===== config.mk =====
export PLATFORM = asap7
export DESIGN_NAME = upsample_stage
export DESIGN_NICKNAME = d
export VERILOG_FILES = /design/src/rtl/upsample_stage.sv
export SDC_FILE = /design/constraint.sdc
export NUM_CORES = 1
export LEC_CHECK = 0
export ABC_CLOCK_PERIOD_IN_PS = 1350
export BUFFER_PORTS_ARGS = -buffer_cell BUFx2_ASAP7_75t_R
export CORE_MARGIN = 1
export CORE_UTILIZATION = 30
export CORNER = WC
export DETAILED_ROUTE_END_ITERATION = 6
export PLACE_DENSITY = 0.6
export REMOVE_ABC_BUFFERS = 1
export SLEW_MARGIN = 5
export SYNTH_ARGS = -nofsm -noshare
export SYNTH_HDL_FRONTEND = slang
export SYNTH_SLANG_ARGS = --single-unit

===== constraint.sdc =====
# times in ps, capacitances in fF
create_clock -name clk -period 1350 [get_ports clk]
set_input_delay 135 -clock clk [delete_from_list [all_inputs] [get_ports clk]]
set_output_delay 135 -clock clk [all_outputs]
set_load 5 [all_outputs]

===== src/rtl/upsample_stage.sv =====
`default_nettype none
// ============================================================================
//  Module   : upsample_stage
//  Purpose  : Multi-lane integer-rate upsampler with zero-insert or
//             sample-and-hold fill and a registered valid/ready output.
//  Revision : 1.0 - initial release
// ============================================================================
module upsample_stage #(
    parameter int G_DWIDTH   = 24,
    parameter int G_NUM_CH   = 2,
    parameter int G_MAX_RATE = 16,
    parameter int G_RWIDTH   = 5
) (
    input  logic                         clk,
    input  logic                         reset,
    input  logic                         enable,
    input  logic [G_RWIDTH-1:0]          rate,
    input  logic                         mode,
    input  logic [G_NUM_CH*G_DWIDTH-1:0] din,
    input  logic                         din_valid,
    output logic                         din_ready,
    output logic [G_NUM_CH*G_DWIDTH-1:0] dout,
    output logic                         dout_valid,
    output logic                         dout_first,
    input  logic                         dout_ready
);

    localparam int C_W = G_NUM_CH * G_DWIDTH;

    localparam logic [G_RWIDTH-1:0] C_ONE      = G_RWIDTH'(1);
    localparam logic [G_RWIDTH-1:0] C_TWO      = G_RWIDTH'(2);
    localparam logic [G_RWIDTH-1:0] C_MAX_RATE = G_RWIDTH'(G_MAX_RATE);

    localparam logic [1:0] SM_IDLE = 2'd0;
    localparam logic [1:0] SM_DATA = 2'd1;
    localparam logic [1:0] SM_FILL = 2'd2;

    logic [1:0]          state_q,  state_d;
    logic [C_W-1:0]      dout_q,   dout_d;
    logic                valid_q,  valid_d;
    logic                first_q,  first_d;
    logic [C_W-1:0]      hold_q,   hold_d;
    logic [G_RWIDTH-1:0] rate_l_q, rate_l_d;
    logic                mode_l_q, mode_l_d;
    logic [G_RWIDTH-1:0] cnt_q,    cnt_d;

    logic                w_load_ok;
    logic                w_accept;
    logic [G_RWIDTH-1:0] w_eff;

    assign w_load_ok = !valid_q || dout_ready;
    assign din_ready = (state_q == SM_DATA) && w_load_ok;
    assign w_accept  = din_valid && din_ready;

    // Rates 0 and 1 both mean passthrough; anything above the maximum saturates.
    always_comb begin
        w_eff = rate;
        if (rate < C_TWO) begin
            w_eff = C_ONE;
        end else if (rate > C_MAX_RATE) begin
            w_eff = C_MAX_RATE;
        end
    end

    always_comb begin
        state_d  = state_q;
        dout_d   = dout_q;
        valid_d  = valid_q;
        first_d  = first_q;
        hold_d   = hold_q;
        rate_l_d = rate_l_q;
        mode_l_d = mode_l_q;
        cnt_d    = cnt_q;

        case (state_q)
            SM_IDLE: begin
                state_d = SM_DATA;
            end
            SM_DATA: begin
                if (w_accept) begin
                    dout_d   = din;
                    first_d  = 1'b1;
                    valid_d  = 1'b1;
                    hold_d   = din;
                    rate_l_d = w_eff;
                    mode_l_d = mode;
                    cnt_d    = C_ONE;
                    if (w_eff > C_ONE) begin
                        state_d = SM_FILL;
                    end
                end else if (w_load_ok) begin
                    valid_d = 1'b0;
                end
            end
            SM_FILL: begin
                if (w_load_ok) begin
                    dout_d  = mode_l_q ? hold_q : '0;
                    first_d = 1'b0;
                    valid_d = 1'b1;
                    if (cnt_q == rate_l_q - C_ONE) begin
                        state_d = SM_DATA;
                    end else begin
                        cnt_d = cnt_q + C_ONE;
                    end
                end
            end
            default: begin
                state_d = SM_IDLE;
            end
        endcase
    end

    // Dropping enable behaves exactly like reset and discards any partial burst.
    always_ff @(posedge clk) begin
        if (reset || !enable) begin
            state_q  <= SM_IDLE;
            dout_q   <= '0;
            valid_q  <= 1'b0;
            first_q  <= 1'b0;
            hold_q   <= '0;
            rate_l_q <= '0;
            mode_l_q <= 1'b0;
            cnt_q    <= '0;
        end else begin
            state_q  <= state_d;
            dout_q   <= dout_d;
            valid_q  <= valid_d;
            first_q  <= first_d;
            hold_q   <= hold_d;
            rate_l_q <= rate_l_d;
            mode_l_q <= mode_l_d;
            cnt_q    <= cnt_d;
        end
    end

    assign dout       = dout_q;
    assign dout_valid = valid_q;
    assign dout_first = first_q;

endmodule
`default_nettype wire


==> results.md, run 1 <==
Yosys:
- The synthesized netlist devotes 22.4% of its cell area to compound gates.
- By count the netlist is led by BUFx2 (146), DFFHQNx1 (111), INVx1 (110), OA211x2 (103), NAND2x1 (58).
- After Yosys synthesis, and, or, nand and nor cells account for 19.9% of the synthesized area.
- In the post-synthesis netlist, the cell with the most instances is BUFx2.
- The async set-or-reset flop fraction in the synthesized netlist is 0%.
- The share of the Yosys chip area taken by registers is 37.8%.
- Synthesis inferred 111 register bits.
- After synthesis, the cell types taking the most area are DFFHQNx1 (38%), OA211x2 (14%), BUFx2 (12%), NAND2x1 (5.9%), AO21x1 (5.6%).
- The summed instance area of the synthesized netlist is 85.6 um^2.
- The per-instance average area after synthesis is 0.115 um^2.
- For this run, the number of Yosys warnings is 1.
- Synthesis produced a netlist whose cell count is 747.
- The share of the synthesized area in the top cell type is 37.8%.
- The fraction of the mapped netlist area in adder cells is 0%.
- In the synthesized netlist the dominant register cell turns out to be DFFHQNx1.
- The combinational family with the most area after synthesis is compound AO/OA/AOI/OAI gates.
- DFFHQNx1 takes more of the synthesized area than any other cell.
- The distinct cell type count after synthesis is 32.
- The synthesized-area fraction occupied by xor and xnor cells is 0.937%.

Power and ir drop:
- Net switching is 27.0% of the power.
- The sequential cell fraction of total power is 54.6%.
- The worst supply voltage drop on vdd is 0.416 mV.
- The clock network is responsible for 27.7% of the overall power.
- Summed over all nets, the switching power comes to 40.1 uW.
- In this run the static leakage power is 1160 nW.
- The total power consumption of the routed design is 148 uW.
- Internal power comes to 107 uW.
- The share of total power dissipated in combinational logic is 17.7%.
- The power density over the cells is 1680 nW/um^2.

Clock tree:
- In this run the number of H-tree levels came out at 3.
- Post-CTS repair changed the size of 0 cells.
- The TritonCTS clock tree is built.
- The later pin in the worst-skew pair is clocked with a latency of 100 ps.
- The CTS clock-pin slew for the worst setup and hold paths is 50 ps.
- For this design, the sink count on the clock tree is 111.
- The clock root buffer master is BUFx4.
- After clock tree synthesis, the setup repair step added 0 buffers.
- In this run, post-CTS hold repair placed 0 buffers.
- The worst-case clock buffer depth is 2.
- In this run, CTS created clock tree buffers numbering 9.

STA:
- The final max-slew violation count came to 0.
- The relative max-transition margin is 16.2%.
- Setup repair after global routing left no endpoint under its margin.
- The routed design could run at a clock period as short as 625 ps.
- Setup violations remaining at the end of the flow were counted as 0.
- After layout, the worst setup slack is 725 ps.
- In the finished design, the share of the clock period the worst path needs comes to 46.3%.
- The final hold violation count is 0.
- The highest achievable clock rate is 1600 MHz.
- The clock arrives with 8.20 ps of skew.
- The setup total negative slack is 0 ps.
- The slew at the pin closest to its max-slew limit is 268 ps.

Placement:
- Prior to clock tree synthesis, the placed netlist has a worst setup slack of 674 ps.
- At the end of routability-driven placement, the weighted congestion stood at 0.514.
- The port buffer count is 109.
- The HPWL after detailed placement is 1040 um.

Route:
- Signal routing reaches up to M5.
- The first TritonRoute pass finished after 4 iterations.
- Dividing the detail-routed wire length by the instance count gives 1.93 um.
- The routed via count is 5448.
- The post-detailed-route count of antenna-violating nets is 0.
- Using the TritonRoute via totals, the vias-per-cell ratio works out to 6.41.
- The routed design has 1640 um of wire.
- The detailed-routed wire length on M3 is 747 um.
- Summed over all nets, wire length on M4 after detailed routing comes to 115 um.
- After the first detailed-routing iteration, the DRC count stood at 158.
- The remaining design rule violation count is 0.
- For this block, wires on M2 add up to 713 um.

Setup path:
- The kind of start point of the critical path is a flop.
- STA puts the critical path data arrival time at 709 ps.
- The critical path is of the flop to flop type.
- The highest net fanout along the worst path is 27.
- The worst setup path is captured at a flop.
- For the worst setup path, the data required time is 1435 ps.

Global routing:
- The number of global-route vias before repair is 5184.
- The global-route wire length before repair is 2580 um.
- Across every metal layer, demand over resource in global routing totals 5.61%.
- The residual overflow from global routing is 0.
- The pin count of the biggest net entering global routing is 100.

Run status:
- The flow ran to the end, and the final reports show no timing, DRC or antenna violations.

Floorplan:
- The die height is 18.9 um.
- The die width is 18.9 um.
- The core region area is 282 um^2.
- The initial utilization of the core area, before any placement, comes to 30.3%.
- The I/O pin total is 110.
- In this run the core area contains 62 standard-cell rows.
- The overall die area is 357 um^2.

Final layout:
- In the final layout, the multi-input gates occupy 37.0 um^2.
- Of the cells placed in the final design, the portion with a size suffix greater than 1 is 42.6%.
- The end-of-flow core utilization is 31.2%.
- The register cell area after layout is 32.4 um^2.
- The number of diodes added for antenna fixing is 0.
- The number of fill cells in the layout is 1358.
- At the end of the flow, the number of nets in the layout was 780.
- From synthesis to final layout, the design area changed by 2.93%.

Hold path:
- The classification of the worst-slack hold path is primary input to flop.

Flow run:
- Max-cap violations in this run came to 0.
[final cells by class]
| type | count | share of cell area (%) |
|---|---|---|
| repair buffers | 115 | 9.68 |
| inverters | 111 | 5.53 |
| flip-flops and latches | 111 | 36.8 |
| multi-input cells | 373 | 42.0 |
| clock buffers | 13 | 1.57 |
| well taps | 124 | 4.10 |
| clock inverters | 3 | 0.348 |
[worst max-delay path: stages (launching register included)]
cell and delay (ps):
DFFHQNx1 124, INVx2 37, AND3x1 57, AND2x4 48
AO21x2 81, BUFx2 117, OA21x2 64, AND4x1 46
AO221x1 30
[cell families (layout without fill, tap and decap cells)]
family / Yosys count / count (layout)
flops: 111 / 111
buf+inv: 263 / 242
simple gates: 191 / 191
xor+xnor: 5 / 5
compound gates: 177 / 177
[layer usage]
layer / vias up / GRT usage [%]
M2: 2846 / 13.0
M4: 69 / 1.93
M3: 242 / 10.7
M1: 2291 / -
M7: - / 0
M5: 0 / 1.81
M6: 0 / 0
[path summary, 6_finish.rpt]
| path | slack, ps | startpoint | to | cells after the start |
|---|---|---|---|---|
| min reg2reg | 117 | cnt_q[4]$_SDFFE_PP0P_ | cnt_q[4]$_SDFFE_PP0P_ | 2 |
| max | 725 | state_q[0]$_SDFFE_PP0P_ | cnt_q[2]$_SDFFE_PP0P_ | 8 |
| min | 70 | enable | state_q[1]$_SDFFE_PP0P_ | 3 |
| max reg2reg | 725 | state_q[0]$_SDFFE_PP0P_ | cnt_q[2]$_SDFFE_PP0P_ | 8 |
[power groups by stage]
stage	logic, mW	registers [mW]	clock network (mW)
after CTS	0.0266	0.0810	0.0425
final	0.0263	0.0810	0.0410
after global routing	0.0279	0.0812	0.0446
after detailed placement	0.0265	0.0844	0
after floorplan	0.0207	0.0844	0
after global placement	0.0265	0.0844	0
[through the flow]
| step | hold WS (ps) | instances | instance area (um^2) |
|---|---|---|---|
| 3_3_place_gp | 116 | 834 | 86.4 |
| 6_report | 69.8 | 850 | 88.1 |
| 4_1_cts | 63.0 | 850 | 88.1 |
| 3_5_place_dp | 117 | 834 | 86.4 |
| 5_1_grt | 60.7 | 850 | 88.1 |
| 2_1_floorplan | 109 | 595 | 74.2 |
[state kept, by name (all words and copies together) (netlist names)]
name        cells
dout_first      1
dout           48
mode_l_q        1
state_q         2
dout_valid      1
cnt_q           5
hold_q         48
rate_l_q        5
[cell usage in the layout (no fill, tap or decap), types with 2 or more instances in the layout]
cell / Yosys / routed
OAI21x1: 2 / 2
OR2x2: 50 / 50
OA211x2: 103 / 103
DFFHQNx1: 111 / 110
AND2x2: 6 / 6
AND3x1: 10 / 10
BUFx2: 146 / 113
BUFx3: 3 / 2
INVx5: 0 / 3
NOR2x1: 7 / 7
XOR2x2: 3 / 3
OR3x1: 53 / 53
XNOR2x2: 2 / 2
OA21x2: 7 / 7
BUFx4: 0 / 9
AO21x1: 55 / 55
AND4x1: 2 / 2
AO32x1: 3 / 3
INVx1: 110 / 110
NAND2x1: 58 / 58
Power figures use the tool's default switching activity.
==> run 2, diff against run 1 <==
Settings changed: ABC_AREA set to 1, ABC_CLOCK_PERIOD_IN_PS 1350 to 590.
Clock period 1350 ps to 590 ps, I/O delays scaled along.
==> results.md, run 2 <==
Clock tree:
- The clock root buffer master is BUFx4 (unchanged).
- The TritonCTS clock tree is built (unchanged).
- The worst-case clock buffer depth is 2 (unchanged).
- The worst-skew pair later-pin latency is 99 ps (was 100 ps).
- The total number of clock tree sinks came to 111 (unchanged).
- The number of buffers added by the clock tree synthesis step is 9 (unchanged).
- The number of levels the H-tree was split into came to 3 (unchanged).
- The CTS clock-pin slew for the worst setup and hold paths is 49 ps (was 50 ps).

STA:
- RSZ-0062 raised after global routing: no (unchanged).
- The slew at the pin closest to its max-slew limit is 244 ps (was 268 ps).
- The final count of negative-setup-slack endpoints came to 0 (unchanged).
- The setup total negative slack is 0 ps (unchanged).
- The maximum clock skew at final layout is 6.81 ps (was 8.20 ps).
- The final max-slew violation count is 0 (unchanged).
- The highest achievable clock rate is 1800 MHz (was 1600 MHz).
- The setup slack after layout is 34.6 ps (was 725 ps).
- The final hold violation count came to 0 (unchanged).
- The relative max-transition margin came to 23.7% (was 16.2%).
- The final critical path time including I/O delays and setup came to 555 ps (was 625 ps).
- The portion of the clock cycle consumed by the worst path in the final layout is 94.1% (was 46.3%).

Floorplan:
- The die height is 18.4 um (was 18.9 um).
- The overall die area was 337 um^2 (was 357 um^2).
- The core region area is 264 um^2 (was 282 um^2).
- The I/O pin total is 110 (unchanged).
- The die width came to 18.4 um (was 18.9 um).
- The initial core utilization is 30.4% (was 30.3%).
- The row count is 60 (was 62).

Placement:
- The worst slack after detailed placement is 43.4 ps (was 674 ps).
- The final weighted congestion of routability-driven global placement was 0.523 (was 0.514).
- The HPWL after detailed placement is 1120 um (was 1040 um).
- The placed cell area was 88.6 um^2 (was 86.4 um^2).
- The port buffer count came to 109 (unchanged).

Yosys:
- The yosys synthesis warning count is 1 (unchanged).
- The flop and latch count out of synthesis is 111 (unchanged).
- The commonest register cell after synthesis is DFFHQNx1 (unchanged).
- The share of the synthesized area in the top cell type is 40.3% (was 37.8%).
- The instance count of the mapped netlist is 658 (was 747).
- The library cell with the largest summed area after synthesis is DFFHQNx1 (unchanged).
- The compound-gate portion of the synthesized area was 39.6% (was 22.4%).
- The distinct cell type count after synthesis is 28 (was 32).
- The fraction of the mapped netlist area in adder cells is 0% (unchanged).
- The most instantiated library cell after synthesis was AO21x1 (was BUFx2).
- The async set-or-reset flop fraction in the synthesized netlist is 0% (unchanged).
- The simple-gate share of the synthesized area is 6.97% (was 19.9%).
- The synthesized-area fraction occupied by xor and xnor cells is 1.03% (was 0.937%).
- Synth top cells by count: AO21x1 (150), INVx1 (118), DFFHQNx1 (111), AOI21x1 (103), OA21x2 (49) (was BUFx2 (146), DFFHQNx1 (111), INVx1 (110), OA211x2 (103), NAND2x1 (58)).
- The combinational family with the most area after synthesis is compound AO/OA/AOI/OAI gates (unchanged).
- The per-instance average area after synthesis came to 0.122 um^2 (was 0.115 um^2).
- The summed instance area of the synthesized netlist came to 80.4 um^2 (was 85.6 um^2).
- The portion of the post-synthesis area used by sequential elements is 40.3% (was 37.8%).
- Top area cells in the synthesized netlist: DFFHQNx1 (40%), AO21x1 (16%), AOI21x1 (15%), INVx1 (6.4%), OA21x2 (6.2%) (was DFFHQNx1 (38%), OA211x2 (14%), BUFx2 (12%), NAND2x1 (5.9%), AO21x1 (5.6%)).

Setup path:
- The destination of the worst register-to-register timing path is dout[28]$_SDFFE_PP0P_ (was cnt_q[2]$_SDFFE_PP0P_).
- The highest net fanout along the worst path is 22 (was 27).
- The logic depth of the worst register-to-register path was 9 (was 8).
- The kind of start point of the critical path is a flop (unchanged).
- The worst endpoint required time is 683 ps (was 1435 ps).
- The start of the worst register-to-register path is state_q[0]$_SDFFE_PP0P_ (unchanged).
- The critical path capture point type is a flop (unchanged).
- The startpoint-to-endpoint class of the critical path is flop to flop (unchanged).
- The slack of the worst reg-to-reg path came to 35 ps (was 725 ps).
- The arrival time at the worst endpoint was 649 ps (was 709 ps).

Hold path:
- The number of cells on the worst hold path is 4 (was 3).
- The hold path startpoint is rate[0] (was enable).
- The worst hold endpoint is rate_l_q[0]$_SDFFE_PP0P_ (was state_q[1]$_SDFFE_PP0P_).
- The classification of the worst-slack hold path is primary input to flop (unchanged).

Route:
- The routed via count was 5715 (was 5448).
- The post-detailed-route via-to-cell ratio is 6.27 (was 6.41).
- The count of TritonRoute iterations in the first routing pass was 3 (was 4).
- The top routing layer in use is M5 (unchanged).
- The remaining design rule violation count is 0 (unchanged).
- The length of routed M4 wiring is 118 um (was 115 um).
- The routed length on M2 came to 751 um (was 713 um).
- The mean routed wirelength per cell came to 1.85 um (was 1.93 um).
- The final wirelength is 1690 um (was 1640 um).
- The number of DRC markers after the initial detailed-route iteration was 88 (was 158).
- The post-detailed-route count of antenna-violating nets was 0 (unchanged).
- The detailed-routed wire length on M3 came to 762 um (was 747 um).

Power and ir drop:
- The internal cell power is 264 uW (was 107 uW).
- The total leakage power is 1220 nW (was 1160 nW).
- The sequential cell fraction of total power came to 50.8% (was 54.6%).
- The fraction of power spent switching nets is 27.0% (about the same).
- The worst supply voltage drop on vdd is 1.33 mV (was 0.416 mV).
- The clock share of power is 33.0% (was 27.7%).
- The power share of the combinational group is 16.2% (was 17.7%).
- The reported net switching power came to 98.1 uW (was 40.1 uW).
- The power density over the cells is 3840 nW/um^2 (was 1680 nW/um^2).

Global routing:
- The number of global-route vias before repair was 5624 (was 5184).
- The global-route total usage across every layer was 6.14% (was 5.61%).
- The global-route wire length before repair is 2750 um (was 2580 um).
- The residual overflow from global routing is 0 (unchanged).
- The pin count of the biggest net entering global routing came to 54 (was 100).

Final layout:
- Most frequent cells in the layout: BUFx2 (164), AO21x1 (150), INVx1 (116), DFFHQNx1 (110), AOI21x1 (103) (was BUFx2 (113), INVx1 (110), DFFHQNx1 (110), OA211x2 (103), NAND2x1 (58)).
- The share of post-route cells with drive strength above 1 was 33.6% (was 42.6%).
- The number of diodes added for antenna fixing is 0 (unchanged).
- The final-stage net count is 846 (was 780).
- The area growth from synthesis to layout was 17.9% (was 2.93%).
- The cell area after layout is 94.8 um^2 (was 88.1 um^2).
- The leading cell type in the layout, fill and taps excluded is BUFx2 (unchanged).

Flow run:
- The number of max-capacitance violations reported is 0 (unchanged).

Run status:
- Outcome: finished clean (unchanged).
run 2: changes by cell type after synthesis, moves of 7 or more:
cell / delta
BUFx2: -104
AOI21x1: +102
OA211x2: -101
AO21x1: +95
OR2x2: -50
OR3x1: -49
NAND2x1: -47
OA21x2: +42
INVx1: +8
AND3x1: -7
NOR2x2: +7
run 2: how the worst max path moves through the flow:
stage | endpoint | slack, ps | from
final | dout[28]$_SDFFE_PP0P_ | 35 | state_q[0]$_SDFFE_PP0P_
after global routing | dout[11]$_SDFFE_PP0P_ | 6 | state_q[0]$_SDFFE_PP0P_
after CTS | dout[35]$_SDFFE_PP0P_ | 35 | state_q[0]$_SDFFE_PP0P_
after detailed placement | dout[24]$_SDFFE_PP0P_ | 43 | state_q[0]$_SDFFE_PP0P_
after global placement | dout[5]$_SDFFE_PP0P_ | 56 | state_q[0]$_SDFFE_PP0P_
after floorplan | dout[0]$_SDFFE_PP0P_ | -393 | state_q[0]$_SDFFE_PP0P_
run 2: timing repair:
action | in CTS | in global routing
hold endpoints to repair | 48 | 1
hold buffers | 48 | 1
resized for setup | 0 | 0
setup buffers | 0 | 0
run 2: area by class of cell:
type	count	area, um^2
Timing Repair Buffer	169	12.5
Clock buffer	13	2.11
Tap cell	120	3.50
Multi-Input combinational cell	374	38.3
Clock inverter	3	0.496
Fill cell	1326	169
Sequential cell	111	32.4
Inverter	122	5.53
run 2: metrics by stage:
| stage | power (mW) | std cells | util (%) | hold WS [ps] |
|---|---|---|---|---|
| floorplan | 0.234 | 607 | - | 70.4 |
| global placement | 0.248 | 847 | 33.5 | 95.6 |
| detailed placement | 0.248 | 847 | 33.5 | 96.5 |
| CTS | 0.366 | 911 | 35.8 | 2.94 |
| global route | 0.375 | 912 | 35.9 | 1.91 |
| finish | 0.364 | 912 | 35.9 | 9.35 |
run 2: cells by family after synthesis:
logic type,Yosys count
flip-flops,111
XOR/XNOR,5
buffers and inverters,173
AND/OR/NAND/NOR,53
AO/OA/AOI/OAI,316
run 2: layer usage:
layer / up-vias / track usage [%]
M1: 2392 / -
M2: 3032 / 15.0
M3: 230 / 11.5
M4: 61 / 1.90
M5: 0 / 1.74
M6: 0 / 0
M7: - / 0
run 2: power by group through the flow:
stage	registers, mW	clock network [mW]	logic [mW]
2_1_floorplan	0.192	0	0.0421
3_3_place_gp	0.193	0	0.0554
3_5_place_dp	0.193	0	0.0554
4_1_cts	0.185	0.122	0.0596
5_1_grt	0.185	0.127	0.0626
6_report	0.185	0.120	0.0590
run 2: worst max-delay path, stage by stage, from the launching register on:
cell and delay [ps]:
DFFHQNx1 117, NOR2x2 46, INVx2 26, NOR2x2 24, NAND2x2 54, INVx4 53, NOR2x2 55, BUFx2 99
AO21x1 50, AOI21x1 16
